The PDK used here is ASAP7 with modified .lib files: the timing, capacitance and power values were changed, while the .lef, .gds and wire RC files are unchanged. All results below are for the modified .lib, and differ from what the original PDK gives.

--- src/rtl/fetch_pc_unit_if.sv ---
// Fetch PC unit bus: hazard/EX-stage controls in, fetch PC and RAS prediction out.
// Latency: wires only; the unit registers PCF one cycle after its controls.
// Backpressure: none; stall is the only hold and is sampled every cycle.
interface fetch_pc_unit_if #(
    parameter int WIDTH = 32
);
    logic             stall;
    logic             redirect;
    logic [WIDTH-1:0] redirect_pc;
    logic             ret_hint;
    logic             ras_push;
    logic [WIDTH-1:0] ras_push_addr;
    logic             ras_pop;
    logic [WIDTH-1:0] PCF;
    logic [WIDTH-1:0] PCPlus4F;
    logic             pred_taken;
    logic [WIDTH-1:0] pred_pc;
    logic             ras_empty;
    logic             ras_full;

    // Hazard unit / EX stage side drives the controls and observes the PC.
    modport master (
        output stall, redirect, redirect_pc, ret_hint,
               ras_push, ras_push_addr, ras_pop,
        input  PCF, PCPlus4F, pred_taken, pred_pc, ras_empty, ras_full
    );

    // The fetch PC unit itself.
    modport slave (
        input  stall, redirect, redirect_pc, ret_hint,
               ras_push, ras_push_addr, ras_pop,
        output PCF, PCPlus4F, pred_taken, pred_pc, ras_empty, ras_full
    );
endinterface

--- src/rtl/fetch_pc_unit.sv ---
// Fetch-stage PC register with redirect/stall/RAS-prediction next-PC select and a circular RAS.
// Latency: next PC registered, 1 cycle, no bubble; PCPlus4F and prediction are combinational.
// Backpressure: stall holds PCF (redirect overrides it); RAS push/pop always commit.
module fetch_pc_unit #(
    parameter int               WIDTH     = 32,
    parameter logic [WIDTH-1:0] RESET_PC  = '0,
    parameter int               PC_STEP   = 4,
    parameter int               RAS_DEPTH = 4
) (
    input logic            clk,
    input logic            rst,
    fetch_pc_unit_if.slave bus
);
    localparam int               PTR_W      = $clog2(RAS_DEPTH);
    localparam int               CNT_W      = $clog2(RAS_DEPTH + 1);
    localparam logic [WIDTH-1:0] ALIGN_MASK = ~(WIDTH'(3));

    logic [WIDTH-1:0] pc_q;
    logic [WIDTH-1:0] pc_plus;
    logic [WIDTH-1:0] next_pc;
    logic [WIDTH-1:0] ras_mem [RAS_DEPTH];
    logic [PTR_W-1:0] top_ptr;
    logic [PTR_W-1:0] wr_idx;
    logic [CNT_W-1:0] count;
    logic             empty;
    logic             full;
    logic             pred_taken;
    logic             swap_top;

    assign empty      = (count == '0);
    assign full       = (count == CNT_W'(RAS_DEPTH));
    assign pc_plus    = pc_q + WIDTH'(PC_STEP);
    assign pred_taken = bus.ret_hint & ~empty;
    // A push and pop together on a non-empty stack replaces the top in place.
    assign swap_top   = bus.ras_push & bus.ras_pop & ~empty;
    assign wr_idx     = swap_top ? top_ptr : top_ptr + PTR_W'(1);

    assign bus.PCF        = pc_q;
    assign bus.PCPlus4F   = pc_plus;
    assign bus.pred_taken = pred_taken;
    // Gate by empty so stale entries left from before reset never appear.
    assign bus.pred_pc    = empty ? '0 : ras_mem[top_ptr];
    assign bus.ras_empty  = empty;
    assign bus.ras_full   = full;

    // Next-PC priority: redirect, stall hold, RAS prediction, sequential; always word aligned.
    always_comb begin
        next_pc = pc_plus;
        if (bus.redirect) begin
            next_pc = bus.redirect_pc;
        end else if (bus.stall) begin
            next_pc = pc_q;
        end else if (pred_taken) begin
            next_pc = ras_mem[top_ptr];
        end
        next_pc = next_pc & ALIGN_MASK;
    end

    // Fetch PC register.
    always_ff @(posedge clk) begin
        if (rst) begin
            pc_q <= RESET_PC & ALIGN_MASK;
        end else begin
            pc_q <= next_pc;
        end
    end

    // RAS storage: contents need no reset, emptiness is tracked by count.
    always_ff @(posedge clk) begin
        if (!rst && bus.ras_push) begin
            ras_mem[wr_idx] <= bus.ras_push_addr;
        end
    end

    // RAS pointer and occupancy; a full push overwrites the oldest entry.
    always_ff @(posedge clk) begin
        if (rst) begin
            top_ptr <= '0;
            count   <= '0;
        end else if (swap_top) begin
            top_ptr <= top_ptr;
            count   <= count;
        end else if (bus.ras_push) begin
            top_ptr <= top_ptr + PTR_W'(1);
            if (!full) begin
                count <= count + CNT_W'(1);
            end
        end else if (bus.ras_pop && !empty) begin
            top_ptr <= top_ptr - PTR_W'(1);
            count   <= count - CNT_W'(1);
        end
    end
endmodule

--- src/flat_wrapper.sv ---
// flat-port wrapper written by rule: the top's interface ports become plain ports
module fetch_pc_unit_flat 
#(
    parameter int               WIDTH     = 32,
    parameter logic [WIDTH-1:0] RESET_PC  = '0,
    parameter int               PC_STEP   = 4,
    parameter int               RAS_DEPTH = 4
)
  (clk, rst, bus_stall, bus_redirect, bus_redirect_pc, bus_ret_hint, bus_ras_push, bus_ras_push_addr, bus_ras_pop, bus_PCF, bus_PCPlus4F, bus_pred_taken, bus_pred_pc, bus_ras_empty, bus_ras_full);
  fetch_pc_unit_if #(.WIDTH(WIDTH)) bus_i ();
  input logic clk;
  input logic rst;
  input wire logic [$bits(bus_i.stall)-1:0] bus_stall;
  input wire logic [$bits(bus_i.redirect)-1:0] bus_redirect;
  input wire logic [$bits(bus_i.redirect_pc)-1:0] bus_redirect_pc;
  input wire logic [$bits(bus_i.ret_hint)-1:0] bus_ret_hint;
  input wire logic [$bits(bus_i.ras_push)-1:0] bus_ras_push;
  input wire logic [$bits(bus_i.ras_push_addr)-1:0] bus_ras_push_addr;
  input wire logic [$bits(bus_i.ras_pop)-1:0] bus_ras_pop;
  output wire logic [$bits(bus_i.PCF)-1:0] bus_PCF;
  output wire logic [$bits(bus_i.PCPlus4F)-1:0] bus_PCPlus4F;
  output wire logic [$bits(bus_i.pred_taken)-1:0] bus_pred_taken;
  output wire logic [$bits(bus_i.pred_pc)-1:0] bus_pred_pc;
  output wire logic [$bits(bus_i.ras_empty)-1:0] bus_ras_empty;
  output wire logic [$bits(bus_i.ras_full)-1:0] bus_ras_full;
  assign bus_i.stall = bus_stall;
  assign bus_i.redirect = bus_redirect;
  assign bus_i.redirect_pc = bus_redirect_pc;
  assign bus_i.ret_hint = bus_ret_hint;
  assign bus_i.ras_push = bus_ras_push;
  assign bus_i.ras_push_addr = bus_ras_push_addr;
  assign bus_i.ras_pop = bus_ras_pop;
  assign bus_PCF = bus_i.PCF;
  assign bus_PCPlus4F = bus_i.PCPlus4F;
  assign bus_pred_taken = bus_i.pred_taken;
  assign bus_pred_pc = bus_i.pred_pc;
  assign bus_ras_empty = bus_i.ras_empty;
  assign bus_ras_full = bus_i.ras_full;
  fetch_pc_unit #(.WIDTH(WIDTH), .RESET_PC(RESET_PC), .PC_STEP(PC_STEP), .RAS_DEPTH(RAS_DEPTH)) u_core (.clk(clk), .rst(rst), .bus(bus_i));
endmodule
--- config.mk ---
export PLATFORM = asap7
export DESIGN_NAME = fetch_pc_unit_flat
export DESIGN_NICKNAME = d
export VERILOG_FILES = /design/src/rtl/fetch_pc_unit_if.sv /design/src/rtl/fetch_pc_unit.sv /design/src/flat_wrapper.sv
export SDC_FILE = /design/constraint.sdc
export NUM_CORES = 1
export LEC_CHECK = 0
export BUFFER_PORTS_ARGS = -buffer_cell BUFx4_ASAP7_75t_R
export CORE_ASPECT_RATIO = 2
export CORE_MARGIN = 2
export CORE_UTILIZATION = 55
export CORNER = TC
export CTS_BUF_LIST = BUFx8_ASAP7_75t_R
export CTS_CLUSTER_DIAMETER = 25
export CTS_CLUSTER_SIZE = 25
export DETAILED_ROUTE_END_ITERATION = 16
export PLACE_DENSITY_LB_ADDON = 0.12
export SLEW_MARGIN = 25
export SYNTH_ARGS = -nofsm -noshare
export SYNTH_HDL_FRONTEND = slang
export SYNTH_SLANG_ARGS = --single-unit
export TC_NLDM_LIB_FILES = /design/modified/asap7sc7p5t_AO_RVT_TT_nldm_211120.lib /design/modified/asap7sc7p5t_INVBUF_RVT_TT_nldm_220122.lib /design/modified/asap7sc7p5t_OA_RVT_TT_nldm_211120.lib /design/modified/asap7sc7p5t_SIMPLE_RVT_TT_nldm_211120.lib /design/modified/asap7sc7p5t_SEQ_RVT_TT_nldm_220123.lib
--- constraint.sdc ---
# times in ps, capacitances in fF
create_clock -name clk -period 570 [get_ports clk]
set_input_delay 28.5 -clock clk [delete_from_list [all_inputs] [get_ports clk]]
set_output_delay 28.5 -clock clk [all_outputs]
set_load 0.5 [all_outputs]
--- asap7_excerpts/config.mk ---
# Some lines of asap7/config.mk
# A value set with ?= is a default, which the design's own settings replace.
export DONT_USE_CELLS          = *x1p*_ASAP7* *xp*_ASAP7*
export DONT_USE_CELLS          += SDF* ICG*
export MIN_ROUTING_LAYER       ?= M2
export MIN_CLK_ROUTING_LAYER   ?= M4
export MAX_ROUTING_LAYER       ?= M7
--- asap7_excerpts/tech.lef ---
# Some lines of asap7/lef/asap7_tech_1x_201209.lef
LAYER M2
  TYPE ROUTING ;
  DIRECTION HORIZONTAL ;
  WIDTH 0.018 ;
  PITCH 0.045 0.036 ;
END M2
LAYER M3
  TYPE ROUTING ;
  DIRECTION VERTICAL ;
  PITCH 0.036 ;
  WIDTH 0.018 ;
END M3
LAYER M4
  TYPE ROUTING ;
  DIRECTION HORIZONTAL ;
  PITCH 0.048 ;
  WIDTH 0.024 ;
END M4
LAYER M5
  TYPE ROUTING ;
  DIRECTION VERTICAL ;
  PITCH 0.048 ;
  WIDTH 0.024 ;
END M5
LAYER M6
  TYPE ROUTING ;
  DIRECTION HORIZONTAL ;
  PITCH 0.064 ;
  WIDTH 0.032 ;
END M6
LAYER M7
  TYPE ROUTING ;
  DIRECTION VERTICAL ;
  PITCH 0.064 ;
  WIDTH 0.032 ;
  TYPE ROUTING ;
  DIRECTION VERTICAL ;
END M7
# Some lines of asap7/lef/asap7sc7p5t_28_R_1x_220121a.lef
SITE asap7sc7p5t
  CLASS CORE ;
  SIZE 0.054 BY 0.270 ;
END asap7sc7p5t
--- asap7_excerpts/setRC.tcl ---
# Some lines of asap7/setRC.tcl
# kohm/um and fF/um, for estimates until the routed wires are extracted.
set_layer_rc -layer M2 -resistance 4.62311E-02 -capacitance 1.84542E-01
set_layer_rc -layer M3 -resistance 3.63251E-02 -capacitance 1.53955E-01
set_layer_rc -layer M4 -resistance 2.03083E-02 -capacitance 1.89434E-01
set_layer_rc -layer M5 -resistance 1.93005E-02 -capacitance 1.71593E-01
set_layer_rc -layer M6 -resistance 1.18619E-02 -capacitance 1.76146E-01
set_layer_rc -layer M7 -resistance 1.25311E-02 -capacitance 1.47030E-01
set_wire_rc -signal -resistance 3.23151E-02 -capacitance 1.73323E-01
set_wire_rc -clock -resistance 5.13971E-02 -capacitance 1.44549E-01
--- asap7_excerpts/modified/cells.lib ---
/* modified .lib (not the original values) */
/* An excerpt, not the whole library; the values are the modified ones that the flow read. It holds,
   for a selection of cell families, the type with the most total area after synthesis (run 1). It
   also covers part of the worst setup path after synthesis (run 1). Some of that path's arcs have
   their delay table, with only the index points near the path's slews and loads. Of an arc's
   conditions, only those that set its delay on the path are kept. Further tables are examples, with
   their first few index points only. Units and nominal conditions, the same in each file, are given
   once. Other cells, attributes and tables are omitted. */
/* /design/modified/asap7sc7p5t_AO_RVT_TT_nldm_211120.lib (modified) */
library (asap7sc7p5t_AO_RVT_TT_nldm_211120) {
  delay_model : table_lookup;
  capacitive_load_unit (1,ff);
  leakage_power_unit : "1pW";
  time_unit : "1ps";
  voltage_unit : "1V";
  nom_voltage : 0.7;
  lu_table_template (delay_template_7x7_x1) {
    variable_1 : input_net_transition;
    variable_2 : total_output_net_capacitance;
  }
  cell (AO21x1_ASAP7_75t_R) {
    area : 0.08748;
    leakage_power () {
      value : 190.493;
    }
    pin (Y) {
      direction : output;
      function : "(A1 * A2) + (B)";
      timing () {
        related_pin : "A2";
        timing_sense : positive_unate;
        timing_type : combinational;
        cell_rise (delay_template_7x7_x1) {
          index_1 ("10, 20, 40");
          index_2 ("0.72, 1.44");
          values ( \
            "16.1297, 19.0289", \
            "18.6763, 21.565", \
            "22.206, 25.1709" \
          );
        }
      }
    }
    pin (A1) {
      direction : input;
      capacitance : 0.834037;
    }
    pin (A2) {
      direction : input;
      capacitance : 0.85503;
    }
    pin (B) {
      direction : input;
      capacitance : 0.856106;
    }
  }
}
/* /design/modified/asap7sc7p5t_INVBUF_RVT_TT_nldm_220122.lib (modified) */
library (asap7sc7p5t_INVBUF_RVT_TT_nldm_211120) {
  lu_table_template (delay_template_7x7_x1) {
    variable_1 : input_net_transition;
    variable_2 : total_output_net_capacitance;
  }
  cell (BUFx2_ASAP7_75t_R) {
    area : 0.0729;
    leakage_power () {
      value : 216.917;
    }
    pin (Y) {
      direction : output;
      function : "A";
    }
    pin (A) {
      direction : input;
      capacitance : 0.662506;
    }
  }
  cell (BUFx3_ASAP7_75t_R) {
    area : 0.08748;
    pin (Y) {
      direction : output;
      function : "A";
      timing () {
        related_pin : "A";
        timing_sense : positive_unate;
        timing_type : combinational;
        cell_rise (delay_template_7x7_x1) {
          index_1 ("10, 20, 40, 80");
          index_2 ("2.88, 5.76, 11.52, 23.04");
          values ( \
            "22.6236, 27.5173, 36.6637, 54.483", \
            "26.4139, 31.2748, 40.323, 58.1488", \
            "32.56, 37.5022, 46.6645, 64.4713", \
            "40.8994, 45.8874, 55.0567, 72.8967" \
          );
        }
      }
    }
    pin (A) {
      direction : input;
      capacitance : 0.780692;
    }
  }
  cell (INVx1_ASAP7_75t_R) {
    area : 0.04374;
    leakage_power () {
      value : 69.576;
    }
    pin (Y) {
      direction : output;
      function : "!A";
      timing () {
        related_pin : "A";
        timing_sense : negative_unate;
        timing_type : combinational;
        cell_rise (delay_template_7x7_x1) {
          index_1 ("5, 10, 20");
          index_2 ("0.72, 1.44");
          values ( \
            "7.25251, 10.3333", \
            "9.13433, 12.1967", \
            "12.1729, 16.032" \
          );
        }
      }
    }
    pin (A) {
      direction : input;
      capacitance : 0.781109;
    }
  }
}
/* /design/modified/asap7sc7p5t_OA_RVT_TT_nldm_211120.lib (modified) */
library (asap7sc7p5t_OA_RVT_TT_nldm_211120) {
  lu_table_template (delay_template_7x7_x1) {
    variable_1 : input_net_transition;
    variable_2 : total_output_net_capacitance;
  }
  power_lut_template (power_template_7x7_x1) {
    variable_1 : input_transition_time;
    variable_2 : total_output_net_capacitance;
  }
  cell (OA21x2_ASAP7_75t_R) {
    area : 0.10206;
    leakage_power () {
      value : 252.507;
    }
    pin (Y) {
      direction : output;
      function : "(A1 * B) + (A2 * B)";
      timing () {
        related_pin : "A1";
        timing_sense : positive_unate;
        timing_type : combinational;
        cell_rise (delay_template_7x7_x1) {
          index_1 ("5, 10, 20");
          index_2 ("1.44, 2.88");
          values ( \
            "26.2936, 30.8909", \
            "28.1895, 32.7836", \
            "32.316, 36.8404" \
          );
        }
      }
      internal_power () {
        related_pin : "B";
        when : "(!A1 * A2)";
        rise_power (power_template_7x7_x1) {
          index_1 ("5, 10, 20");
          index_2 ("1.44, 2.88, 5.76");
          values ( \
            "0.188795, 0.197919, 0.207175", \
            "0.18477, 0.193619, 0.203112", \
            "0.180222, 0.184318, 0.194629" \
          );
        }
      }
    }
    pin (A1) {
      direction : input;
      capacitance : 0.854213;
    }
    pin (A2) {
      direction : input;
      capacitance : 0.900732;
    }
    pin (B) {
      direction : input;
      capacitance : 0.881887;
    }
  }
}
/* /design/modified/asap7sc7p5t_SIMPLE_RVT_TT_nldm_211120.lib (modified) */
library (asap7sc7p5t_SIMPLE_RVT_TT_nldm_211120) {
  lu_table_template (delay_template_7x7_x1) {
    variable_1 : input_net_transition;
    variable_2 : total_output_net_capacitance;
  }
  power_lut_template (power_template_7x7_x1) {
    variable_1 : input_transition_time;
    variable_2 : total_output_net_capacitance;
  }
  cell (AND2x2_ASAP7_75t_R) {
    area : 0.08748;
    leakage_power () {
      value : 182.739;
    }
    pin (Y) {
      direction : output;
      function : "(A * B)";
    }
    pin (A) {
      direction : input;
      capacitance : 0.715322;
    }
    pin (B) {
      direction : input;
      capacitance : 0.778957;
    }
  }
  cell (AND3x1_ASAP7_75t_R) {
    area : 0.08748;
    pin (Y) {
      direction : output;
      function : "(A * B * C)";
      timing () {
        related_pin : "C";
        timing_sense : positive_unate;
        timing_type : combinational;
        cell_rise (delay_template_7x7_x1) {
          index_1 ("40, 80");
          index_2 ("0.72, 1.44, 2.88");
          values ( \
            "44.2747, 50.1256, 60.1353", \
            "51.0748, 57.0483, 67.2443" \
          );
        }
      }
    }
    pin (A) {
      direction : input;
      capacitance : 0.872837;
    }
    pin (B) {
      direction : input;
      capacitance : 0.818462;
    }
    pin (C) {
      direction : input;
      capacitance : 0.817389;
    }
  }
  cell (NAND2x1_ASAP7_75t_R) {
    area : 0.08748;
    leakage_power () {
      value : 83.9367;
    }
    pin (Y) {
      direction : output;
      function : "(!A) + (!B)";
      internal_power () {
        related_pin : "B";
        rise_power (power_template_7x7_x1) {
          index_1 ("5, 10, 20");
          index_2 ("0.72, 1.44");
          values ( \
            "0.226857, 0.235881", \
            "0.217932, 0.225003", \
            "0.209104, 0.214483" \
          );
        }
      }
    }
    pin (A) {
      direction : input;
      capacitance : 1.13871;
    }
    pin (B) {
      direction : input;
      capacitance : 1.13888;
    }
  }
  cell (NAND2x2_ASAP7_75t_R) {
    area : 0.1458;
    pin (Y) {
      direction : output;
      function : "(!A) + (!B)";
      timing () {
        related_pin : "B";
        timing_sense : negative_unate;
        timing_type : combinational;
        cell_fall (delay_template_7x7_x1) {
          index_1 ("40, 80");
          index_2 ("1.44, 2.88, 5.76");
          values ( \
            "14.346, 18.7729, 25.6718", \
            "17.8063, 23.7195, 33.1439" \
          );
        }
      }
    }
    pin (A) {
      direction : input;
      capacitance : 2.21036;
    }
    pin (B) {
      direction : input;
      capacitance : 2.34545;
    }
  }
  cell (NOR2x1_ASAP7_75t_R) {
    area : 0.08748;
    leakage_power () {
      value : 121.453;
    }
    pin (Y) {
      direction : output;
      function : "(!A * !B)";
      timing () {
        related_pin : "A";
        timing_sense : negative_unate;
        timing_type : combinational;
        cell_rise (delay_template_7x7_x1) {
          index_1 ("5, 10");
          index_2 ("0.72, 1.44, 2.88");
          values ( \
            "8.26157, 10.759, 15.6791", \
            "9.60001, 12.1172, 17.0628" \
          );
        }
      }
    }
    pin (A) {
      direction : input;
      capacitance : 1.14155;
    }
    pin (B) {
      direction : input;
      capacitance : 1.15959;
    }
  }
  cell (OR3x1_ASAP7_75t_R) {
    area : 0.08748;
    leakage_power () {
      value : 149.168;
    }
    pin (Y) {
      direction : output;
      function : "(A) + (B) + (C)";
      timing () {
        related_pin : "A";
        timing_sense : positive_unate;
        timing_type : combinational;
        cell_rise (delay_template_7x7_x1) {
          index_1 ("5, 10");
          index_2 ("0.72, 1.44, 2.88");
          values ( \
            "11.7081, 14.4012, 19.519", \
            "13.1828, 15.8707, 20.9966" \
          );
        }
      }
    }
    pin (A) {
      direction : input;
      capacitance : 0.709811;
    }
    pin (B) {
      direction : input;
      capacitance : 0.663674;
    }
    pin (C) {
      direction : input;
      capacitance : 0.664018;
    }
  }
  cell (TIELOx1_ASAP7_75t_R) {
    area : 0.04374;
    leakage_power () {
      value : 1.60592;
    }
    pin (L) {
      direction : output;
      function : "0";
    }
  }
  cell (XNOR2x2_ASAP7_75t_R) {
    area : 0.16038;
    leakage_power () {
      value : 357.171;
    }
    pin (Y) {
      direction : output;
      function : "(A * B) + (!A * !B)";
      timing () {
        related_pin : "B";
        timing_sense : negative_unate;
        timing_type : combinational;
        when : "!A";
        cell_rise (delay_template_7x7_x1) {
          index_1 ("20, 40");
          index_2 ("5.76, 11.52");
          values ( \
            "62.2143, 79.3114", \
            "69.5274, 86.6211" \
          );
        }
      }
    }
    pin (A) {
      direction : input;
      capacitance : 1.33254;
    }
    pin (B) {
      direction : input;
      capacitance : 1.28828;
    }
  }
}
/* /design/modified/asap7sc7p5t_SEQ_RVT_TT_nldm_220123.lib (modified) */
library (asap7sc7p5t_SEQ_RVT_TT_nldm_220123) {
  lu_table_template (delay_template_7x7) {
    variable_1 : input_net_transition;
    variable_2 : total_output_net_capacitance;
  }
  power_lut_template (passive_power_template_7x1) {
    variable_1 : input_transition_time;
  }
  cell (DFFHQNx1_ASAP7_75t_R) {
    area : 0.2916;
    leakage_power () {
      value : 195.276;
    }
    pin (QN) {
      direction : output;
      function : "IQN";
      timing () {
        related_pin : "CLK";
        timing_sense : non_unate;
        timing_type : rising_edge;
        cell_fall (delay_template_7x7) {
          index_1 ("5, 10");
          index_2 ("0.72, 1.44, 2.88");
          values ( \
            "43.5806, 48.6039, 56.5871", \
            "45.2499, 50.2718, 58.2558" \
          );
        }
      }
    }
    pin (CLK) {
      direction : input;
      capacitance : 0.602915;
      internal_power () {
        when : "(!D * !QN)";
        fall_power (passive_power_template_7x1) {
          index_1 ("5, 10");
          values ( \
            "0.768942, 0.764343" \
          );
        }
      }
    }
    pin (D) {
      direction : input;
      capacitance : 0.709704;
    }
    ff (IQN,IQNN) {
      clocked_on : "CLK";
      next_state : "!D";
    }
  }
}
Results with the modified .lib:
**Yosys cells after proc, flatten, opt, wreduce, memory -nomap -nowiden**

Memory sizes are Yosys's and may differ from the RTL's. A register that Yosys moved wholly into a read port is not among the register bits.
Cells that the tools add are included.

- Add/subtract/negate cells: 5
- Multipliers: 0
- Div/mod/pow operators: 0
- $lt $le $gt $ge: 0
- Eq/ne operators: 3
- Shift-type cells: 0
- Mux-type cells: 14
- Bitwise operators: 5
- Reductions and logical operators: 8

Operators by type and width:

| cell | count |
|---|---|
| 32-bit 2-to-1 mux | 4 |
| 32-bit by 3-bit adder with 32-bit output, second input constant | 1 |
| 2-bit 2-to-1 mux | 5 |
| 3-bit 2-to-1 mux | 3 |
| 3-bit by 1-bit adder with 3-bit output, second input constant | 1 |
| 1-bit AND | 3 |
| 3-bit equality test, second input constant | 1 |
| 3-bit logical NOT | 1 |
| 3-bit AND reduction | 1 |
| 3-bit by 1-bit subtractor with 3-bit output, second input constant | 1 |
| 2-bit by 1-bit adder with 2-bit output, second input constant | 1 |
| 1-bit logical AND | 2 |
| 1-bit logical NOT | 2 |
| 1-bit 2-to-1 mux | 2 |
| 2-bit by 1-bit != test with 1-bit output, second input constant | 1 |
| 2-bit != test, second input constant | 1 |
| 1-bit inverter | 2 |
| 2-bit AND reduction | 1 |
| 2-bit nonzero test | 1 |
| 2-bit by 1-bit subtractor with 2-bit output, second input constant | 1 |

- Register bits after elaboration: 37
- Bits in latches: 0
- Bits in writable memories: 128
- Memory bits (read-only): 0
- Output and inout port bits: 99
- Word-level logic and storage cells: 40
- Memories: 1

Memories:

| name | depth | width | read ports | clocked after memory_dff | wr ports | RTL line | text |
|---|---|---|---|---|---|---|---|
| u_core.ras_mem | 4 | 32 | 1 | 1 | 1 | fetch_pc_unit.sv:21 | `logic [WIDTH-1:0] ras_mem [RAS_DEPTH];` |

**Logic depth before layout (Yosys ltp)**

Gate-level depths: netlist (run 1).

- Word-level depth: 7
- Gate-level depth with buffers: 9
- Gate-level depth less buffers: 7

**Worst setup path after synthesis (run 1)**

Ideal clock, no wire load.

- Path kind: reg-to-reg
- Start point: register u_core.count[1]
- End point: memory u_core.ras_mem[1][10]
- Library setup time: 19.2 ps
- Arrival: 364.3 ps
- Data required time: 550.8 ps
- Path slack: 186.5 ps
- Cell stages (with the launch flop): 9
- Path buffers: 3
- Path through: DFFHQNx1 > BUFx6f > NAND3x2 > NAND2x2 > XNOR2x2 > AND3x1 > BUFx5 > BUFx3 > AO21x1

- Cells in the longest elaborated chain, start to end: 4

Ends and longest elaborated chain:

| item | RTL line | text |
|---|---|---|
| start, declared | fetch_pc_unit.sv:24 | `logic [CNT_W-1:0] count;` |
| start signal, assigned | fetch_pc_unit.sv:82 | `count <= count;` |
| start signal, assigned | fetch_pc_unit.sv:86 | `count <= count + CNT_W'(1);` |
| start signal, assigned | fetch_pc_unit.sv:90 | `count <= count - CNT_W'(1);` |
| 3-bit logical NOT | fetch_pc_unit.sv:30 | `assign empty = (count == '0);` |
| 1-bit inverter | fetch_pc_unit.sv:35 | `assign swap_top = bus.ras_push & bus.ras_pop & ~empty;` |
| 1-bit AND | fetch_pc_unit.sv:35 |  |
| 2-bit 2-to-1 mux | fetch_pc_unit.sv:36 | `assign wr_idx = swap_top ? top_ptr : top_ptr + PTR_W'(1);` |
| end, declared | fetch_pc_unit.sv:21 |  |

No other way between the ends.

**Final worst setup path (run 1)**

- Start point: register u_core.count[1]
- End point: output bus_ras_empty

- Cells in the longest elaborated chain, start to end: 1

Ends and longest elaborated chain:

| item | RTL line | text |
|---|---|---|
| 3-bit logical NOT | fetch_pc_unit.sv:30 |  |
| end, declared | flat_wrapper.sv:24 | `output wire logic [$bits(bus_i.ras_empty)-1:0] bus_ras_empty;` |

No other way between the ends.

**Use of the excerpt's cells after synthesis (run 1)**

Instances and area:

| library cell | count | area of all instances (sq um) |
|---|---|---|
| DFFHQNx1 | 165 | 48.114 |
| NAND2x1 | 139 | 12.160 |
| OA21x2 | 106 | 10.818 |
| AO21x1 | 101 | 8.835 |
| BUFx2 | 68 | 4.957 |
| NOR2x1 | 50 | 4.374 |
| INVx1 | 88 | 3.849 |
| AND2x2 | 41 | 3.587 |
| XNOR2x2 | 22 | 3.528 |
| OR3x1 | 34 | 2.974 |
| AND3x1 | 28 | 2.449 |
| BUFx3 | 6 | 0.525 |
| NAND2x2 | 1 | 0.146 |
| TIELOx1 | 1 | 0.044 |
| types not in the excerpt (18) | 188 | 21.287 |
| total | 1038 | 127.648 |

**Cell delays on the worst setup path before layout (run 1)**

Ideal clock, no wire load.

- Path kind: reg-to-reg
- Clock arrival at the launching flip-flop: 0.0 ps

Arc by arc:

| library cell | arc | edge in and out | slew at the input (ps) | output load (fF) | arc delay (ps) | output arrival (ps) |
|---|---|---|---|---|---|---|
| DFFHQNx1 | CLK -> QN | rise -> fall | 0.0 | 1.49 | 47.2 | 47.2 |
| BUFx6f | A -> Y | fall -> fall | 24.3 | 10.51 | 32.4 | 79.6 |
| NAND3x2 | B -> Y | fall -> rise | 19.6 | 10.19 | 39.2 | 118.8 |
| NAND2x2 | B -> Y | rise -> fall | 64.5 | 4.71 | 27.2 | 146.0 |
| XNOR2x2 | B -> Y | fall -> rise | 32.9 | 7.18 | 71.2 | 217.1 |
| AND3x1 | C -> Y | rise -> rise | 54.9 | 0.78 | 47.3 | 264.4 |
| BUFx5 | A -> Y | rise -> rise | 21.6 | 11.45 | 39.8 | 304.2 |
| BUFx3 | A -> Y | rise -> rise | 30.5 | 8.55 | 39.0 | 343.2 |
| AO21x1 | A2 -> Y | rise -> rise | 34.0 | 0.71 | 21.1 | 364.3 |

- Arrival: 364.3 ps
- Data required time: 550.8 ps
- Path slack: 186.5 ps

Results with the modified .lib:
==> impl_metrics.ini, run 1 <==
[status]
outcome = complete, no violations

[die]
rows = 79
die-width_microns = 14.77
die_y_microns = 25.54
io_pins = 170
core_region_area_sq_um = 228.1
start_util = 0.5597
die_area_sq_um = 377.3

[route]
antenna_left = 0
avgViaCountPerCell = 7.116
drt-pass1-iter-count = 5
average_routed_wire_per_standard_cell_microns = 2.272
postRouteWirelength_microns = 3194
initial_drc_count = 215
via_count = 10010
route.detailed.drc = 0

[synthesis]
yosysSeqAreaShare = 0.3769
synth-warning-count = 1
synth.most_common_cell = DFFHQNx1
ys_async_sr_fraction = 0
synth-seq-cells = 165
ys_dominant_reg_cell = DFFHQNx1
post_synth_instance_area_sq_um = 127.6
synth_cell_type_count = 32
synthTopCellsByCount = 165 x DFFHQNx1, 139 x NAND2x1, 106 x OA21x2, 101 x AO21x1, 88 x INVx1
yosys.area.top_type_share = 0.3769
synth.top_cells.by_area = DFFHQNx1 38%, NAND2x1 9.5%, OA21x2 8.5%, AO21x1 6.9%, OA211x2 5.6%
post_synthesis_mean_instance_area_sq_um = 0.1230
synth_top_cell_by_area = DFFHQNx1
synth_cells = 1038

[setup_path]
critPathLaunchType = register
critical_path_required_ps = 542
worstSetupEndpointType = primary output
worst_ep_arrival_time_ps = 499
critical_path_class = reg2out
r2r-end = u_core.ras_mem[2][7]
largest_driver_fanout_on_the_critical_path = 17
r2r_start = u_core.count[1]
worst-r2r-setup-slack_ps = 68
rr_worst_depth = 8

[timing]
fin_worst_skew_ps = 5.885
timing.final.max_slew_violations = 0
final_hold_violation_count = 0
fmax_mhz = 1897
final_period_minus_worst_setup_slack_ps = 527.3
setup_total_negative_slack_ps = 0
layout_worst_path_cycle_share = 0.9250
tightest_slew_ps = 217.0
fin_ws_ps = 42.74
setup_viol = 0
timing.max_slew.rel_slack = 0.3217
fin_worst_hold_slack_ps = 2.199
rsz_0062_raised_after_global_routing = false

[global_route]
first_global_vias = 9011
grt_util_all_layers = 0.1009
first_pass_grt_wire_length_microns = 4852
global_route.overflow_total = 0
grt_start_max_net_pins = 99

[hold_path]
hold_path_class = in2reg
whs_endpoint = u_core.ras_mem[1][2]
timing.hold.worst_path_depth = 3
holdCritStartpoint = bus_ras_push_addr[2]

[final_layout]
n_antenna_cell = 0
final_layout_size_suffix_gt1_frac = 0.4367
nFillCells = 1266
number_of_nets_in_the_layout = 1306
area_delta_synth_final_pct = 21.50

[place]
place.gp.congestion = 0.5495
placement.setup.worst_slack_ps = 82.29
post-dp-hpwl_microns = 2299
io_buffers = 163

[clock_network]
cts.clk_slew.worst_paths_ps = 22
clkLatencyLatePin_ps = 83
clock-sinks = 165
cts_max_level = 4
clockBufferDepth = 2
cts_made_buffers = 17
cts_root_buf = BUFx8
cts_tree = built
cts_resized = 0

[power]
power_density_mw_per_mm2 = 12330
cellLeakagePower_nw = 185.4
total_power_mw = 1.912
ir_drop_mv = 4.496

[flow_run]
cap_violations = 0
==> final cells by class <==
type / count / area, sq um / area share
Timing Repair Buffer: 256 / 25.06 / 0.1616
Clock buffer: 18 / 3.149 / 0.02031
Tap cell: 158 / 4.607 / 0.02971
Clock inverter: 14 / 0.8894 / 0.005735
Inverter: 90 / 3.966 / 0.02557
Sequential cell: 165 / 48.16 / 0.3105
Multi-Input combinational cell: 701 / 69.08 / 0.4454
Tie cell: 4 / 0.1750 / 0.001128
==> per-stage QoR <==
stage / std cells / utilization / instance area (sq um)
3_3_place_gp: 1299 / 0.6336 / 144.5
6_report: 1406 / 0.6800 / 155.1
5_1_grt: 1406 / 0.6800 / 155.1
4_1_cts: 1395 / 0.6717 / 153.2
3_5_place_dp: 1299 / 0.6336 / 144.5
2_1_floorplan: 1041 / - / 127.8
==> worst max-delay path, cell delays in order, from the launching register on <==
cell	delay (ps)
DFFHQNx1	93
NAND3x2	77
BUFx3	62
INVx1	93
BUFx4	71
==> registers in the layout (all words and copies together) (netlist names), named ones only <==
name / flops
u_core.top_ptr: 2
u_core.count: 3
u_core.ras_mem: 128
u_core.bus.PCF: 30
==> power breakdown <==
part           internal, mW  switching [mW]
registers             0.786           0.108
clock network         0.176           0.150
logic                 0.407           0.285
total                  1.37           0.544
==> logic make-up (layout without fill, tap and decap cells) <==
kind of cell / after synthesis / count (layout) / synth area share
compound gates: 314 / 314 / 0.2540
flops: 165 / 165 / 0.3769
simple gates: 364 / 364 / 0.2583
other cells: 1 / 4 / 0.0003427
buf+inv: 171 / 378 / 0.08155
xor+xnor: 23 / 23 / 0.02890
==> placed cells by master, fill, tap and decap left out, types with 8 or more instances in the layout <==
cell,synthesis,final
OA21x2,106,106
AND4x1,31,31
AND3x1,28,28
OR2x2,22,22
AO21x1,101,101
OAI21x1,17,17
DFFHQNx1,165,163
BUFx8,0,18
BUFx3,6,13
BUFx4,0,163
BUFx2,68,72
AOI21x1,13,13
OR3x1,34,34
INVx1,88,93
AO32x1,8,8
NAND2x1,139,139
XNOR2x2,22,22
AND2x2,41,41
OA211x2,61,61
NOR2x1,50,50
OR4x1,12,12
==> routing by layer <==
metal | share of wire | wire length (microns) | vias up | track usage
M5 | 0.027 | 87 | 0 | 0.02451
M6 | 0 | 0 | 0 | 0
M3 | 0.50 | 1603 | 613 | 0.2134
M4 | 0.11 | 339 | 80 | 0.03106
M2 | 0.36 | 1162 | 5402 | 0.2198
M1 | - | - | 3910 | -
M7 | 0 | 0 | - | 0
==> worst max path at each step <==
stage / startpoint / endpoint / slack [ps] / cells after the start
floorplan: u_core.count[1] / u_core.ras_mem[1][10] / 186 / 8
global placement: u_core.count[1] / u_core.ras_mem[3][12] / 88 / 6
detailed placement: u_core.count[1] / u_core.ras_mem[3][12] / 82 / 6
CTS: u_core.count[1] / bus_ras_empty / 45 / 4
global route: u_core.count[1] / bus_ras_empty / 28 / 4
finish: u_core.count[1] / bus_ras_empty / 43 / 4
==> repair_timing <==
action | 4_1_cts | 5_1_grt
hold endpoints to repair | 122 | 8
hold buffers | 64 | 8
setup buffers | 0 | 0
(Power assumes the default switching activity.)
==> run 2, diff against run 1 <==
--- a/config.mk
+++ b/config.mk
@@ -14,7 +14,7 @@
 export CTS_CLUSTER_DIAMETER = 25
 export CTS_CLUSTER_SIZE = 25
 export DETAILED_ROUTE_END_ITERATION = 16
-export PLACE_DENSITY_LB_ADDON = 0.12
+export PLACE_DENSITY = 0.89
 export SLEW_MARGIN = 25
 export SYNTH_ARGS = -nofsm -noshare
 export SYNTH_HDL_FRONTEND = slang
Results with the modified .lib:
==> run 2 against run 1 <==
Effect of this change: cell count is 0.36% higher; clock-buffer cell count stayed put; die area stayed put; worst hold slack worse by 0.68 ps; register-to-register slack better by 18 ps; clock power is 6.7% higher; via count hardly changed; routed wire length is 3.0% lower; sequential power is 0.4% higher; setup slack worse by 9.5 ps; global-route usage is 0.32 points lower; fmax is 1.8% lower; critical endpoint is now bus_pred_pc[27]; largest power group unchanged.
==> impl_metrics.ini, run 2 (synthesis results as in run 1) <==
[die]
die-width_microns = 14.77
rows = 79
die_area_sq_um = 377.3
io_pins = 170
start_util = 0.5597
die_y_microns = 25.54
core_region_area_sq_um = 228.1

[clock_network]
postCtsSetupBuffers = 0
cts.clk_slew.worst_paths_ps = 25
clkLatencyLatePin_ps = 83
clockBufferDepth = 2
cts_root_buf = BUFx8
cts_tree = built
cts_max_level = 4
clock-sinks = 165
cts_made_buffers = 17

[setup_path]
critical_path_class = reg2out
worstSetupEndpointType = primary output
rr_worst_depth = 7
critical_path_required_ps = 542
critPathLaunchType = register
r2r-end = u_core.ras_mem[2][10]
worst_ep_arrival_time_ps = 508
largest_driver_fanout_on_the_critical_path = 23
r2r_start = u_core.count[1]
worst-r2r-setup-slack_ps = 86

[route]
m3RoutedLength_microns = 1584
wl_m4_microns = 338
via_count = 9997
drt-pass1-iter-count = 3
route.detailed.drc = 0
avgViaCountPerCell = 7.085
m2_length_microns = 1068
postRouteWirelength_microns = 3098
antenna_left = 0
initial_drc_count = 181
average_routed_wire_per_standard_cell_microns = 2.196

[place]
io_buffers = 163
total_placed_instance_area_sq_um = 144.6
placement.setup.worst_slack_ps = 113.5
post-dp-hpwl_microns = 2235
place.gp.congestion = 0.5500

[timing]
setup_total_negative_slack_ps = 0
layout_worst_path_cycle_share = 0.9417
fin_ws_ps = 33.23
final_period_minus_worst_setup_slack_ps = 536.8
rsz_0062_raised_after_global_routing = false
timing.final.max_slew_violations = 0
setup_viol = 0
fmax_mhz = 1863
tightest_slew_ps = 210.3
fin_worst_hold_slack_ps = 1.515
fin_worst_skew_ps = 7.226
final_hold_violation_count = 0
timing.max_slew.rel_slack = 0.3429

[final_layout]
commonest_non_fill_non_tap_cells_in_the_layout = 163 x BUFx4, 163 x DFFHQNx1, 139 x NAND2x1
area_delta_synth_final_pct = 21.88
n_antenna_cell = 0
final_layout_size_suffix_gt1_frac = 0.4429
max_reg_flops = 128
postLayoutCellArea_sq_um = 155.6
multi_input_area_sq_um = 69.08
nFillCells = 1178
seqCellArea_sq_um = 48.16
number_of_nets_in_the_layout = 1311
regMostFlops = u_core.ras_mem

[power]
total_power_mw = 1.933
power_density_mw_per_mm2 = 12420
ir_drop_mv = 4.378
cellLeakagePower_nw = 185.4

[global_route]
grt_util_m2 = 0.2066
first_pass_grt_wire_length_microns = 4752
global_route.usage.m3 = 0.2095
global_route.overflow_total = 0
first_global_vias = 9091
grtUsagem4 = 0.02523
grt_most_used_layer = M3
grt_start_max_net_pins = 99
grt_util_all_layers = 0.09768

[hold_path]
timing.hold.worst_path_depth = 3
holdCritStartpoint = bus_ras_push_addr[14]
hold_path_class = in2reg
whs_endpoint = u_core.ras_mem[1][14]

[status]
outcome = complete, no violations

[flow_run]
cap_violations = 0
## run 2: cell types whose count changed in the layout (fill, tap and decap cells not counted)
cell and delta:
INVx6 +5, BUFx24 -1, INVx4 -1, BUFx6f +2, BUFx2 +6, INVx1 -5, BUFx3 -2, INVx5 +1
## run 2: cell type report
| type | count | share of cell area |
|---|---|---|
| multi-input combinational | 701 | 0.4440 |
| sequential | 165 | 0.3095 |
| timing repair buffer | 261 | 0.1618 |
| tap | 158 | 0.02961 |
| inverter | 90 | 0.02549 |
| clock buffer | 18 | 0.02024 |
| clock inverter | 14 | 0.008153 |
| tie | 4 | 0.001125 |
## run 2: repair_timing
item | in CTS | in global routing
hold buffers | 73 | 5
resized for setup | 0 | 0
endpoints found under the hold margin | 123 | 5
## run 2: power breakdown
| part | total [mW] | internal, mW | switching, mW |
|---|---|---|---|
| sequential | 0.898 | 0.785 | 0.113 |
| combinational | 0.687 | 0.407 | 0.280 |
| clock | 0.348 | 0.184 | 0.163 |
## run 2: routing by layer
layer,part of all wire,up-vias
M1,-,3920
M2,0.34,5345
M3,0.51,644
M4,0.11,86
M5,0.035,2
M6,0,0
M7,0,-
## run 2: worst max-delay path, stage by stage, from the launching register on
cell      delay [ps]
DFFHQNx2         108
INVx1             76
BUFx3             68
OA211x2           69
AO21x1            27
AND2x2            37
BUFx4             32
## run 2: how the worst max path moves through the flow
stage | startpoint | endpoint | slack (ps)
2_1_floorplan | u_core.count[1] | u_core.ras_mem[1][10] | 186
3_5_place_dp | u_core.count[1] | u_core.ras_mem[0][7] | 113
6_report | register | bus_pred_pc[27] | 33
3_3_place_gp | u_core.count[1] | u_core.ras_mem[0][4] | 118
4_1_cts | register | bus_pred_pc[27] | 35
5_1_grt | register | bus_pred_pc[27] | 18
## run 2: per-stage QoR
step                      instances    util
after floorplan                1041       -
final                          1411  0.6822
after global routing           1411  0.6822
after detailed placement       1299  0.6341
after global placement         1299  0.6341
after CTS                      1404  0.6768
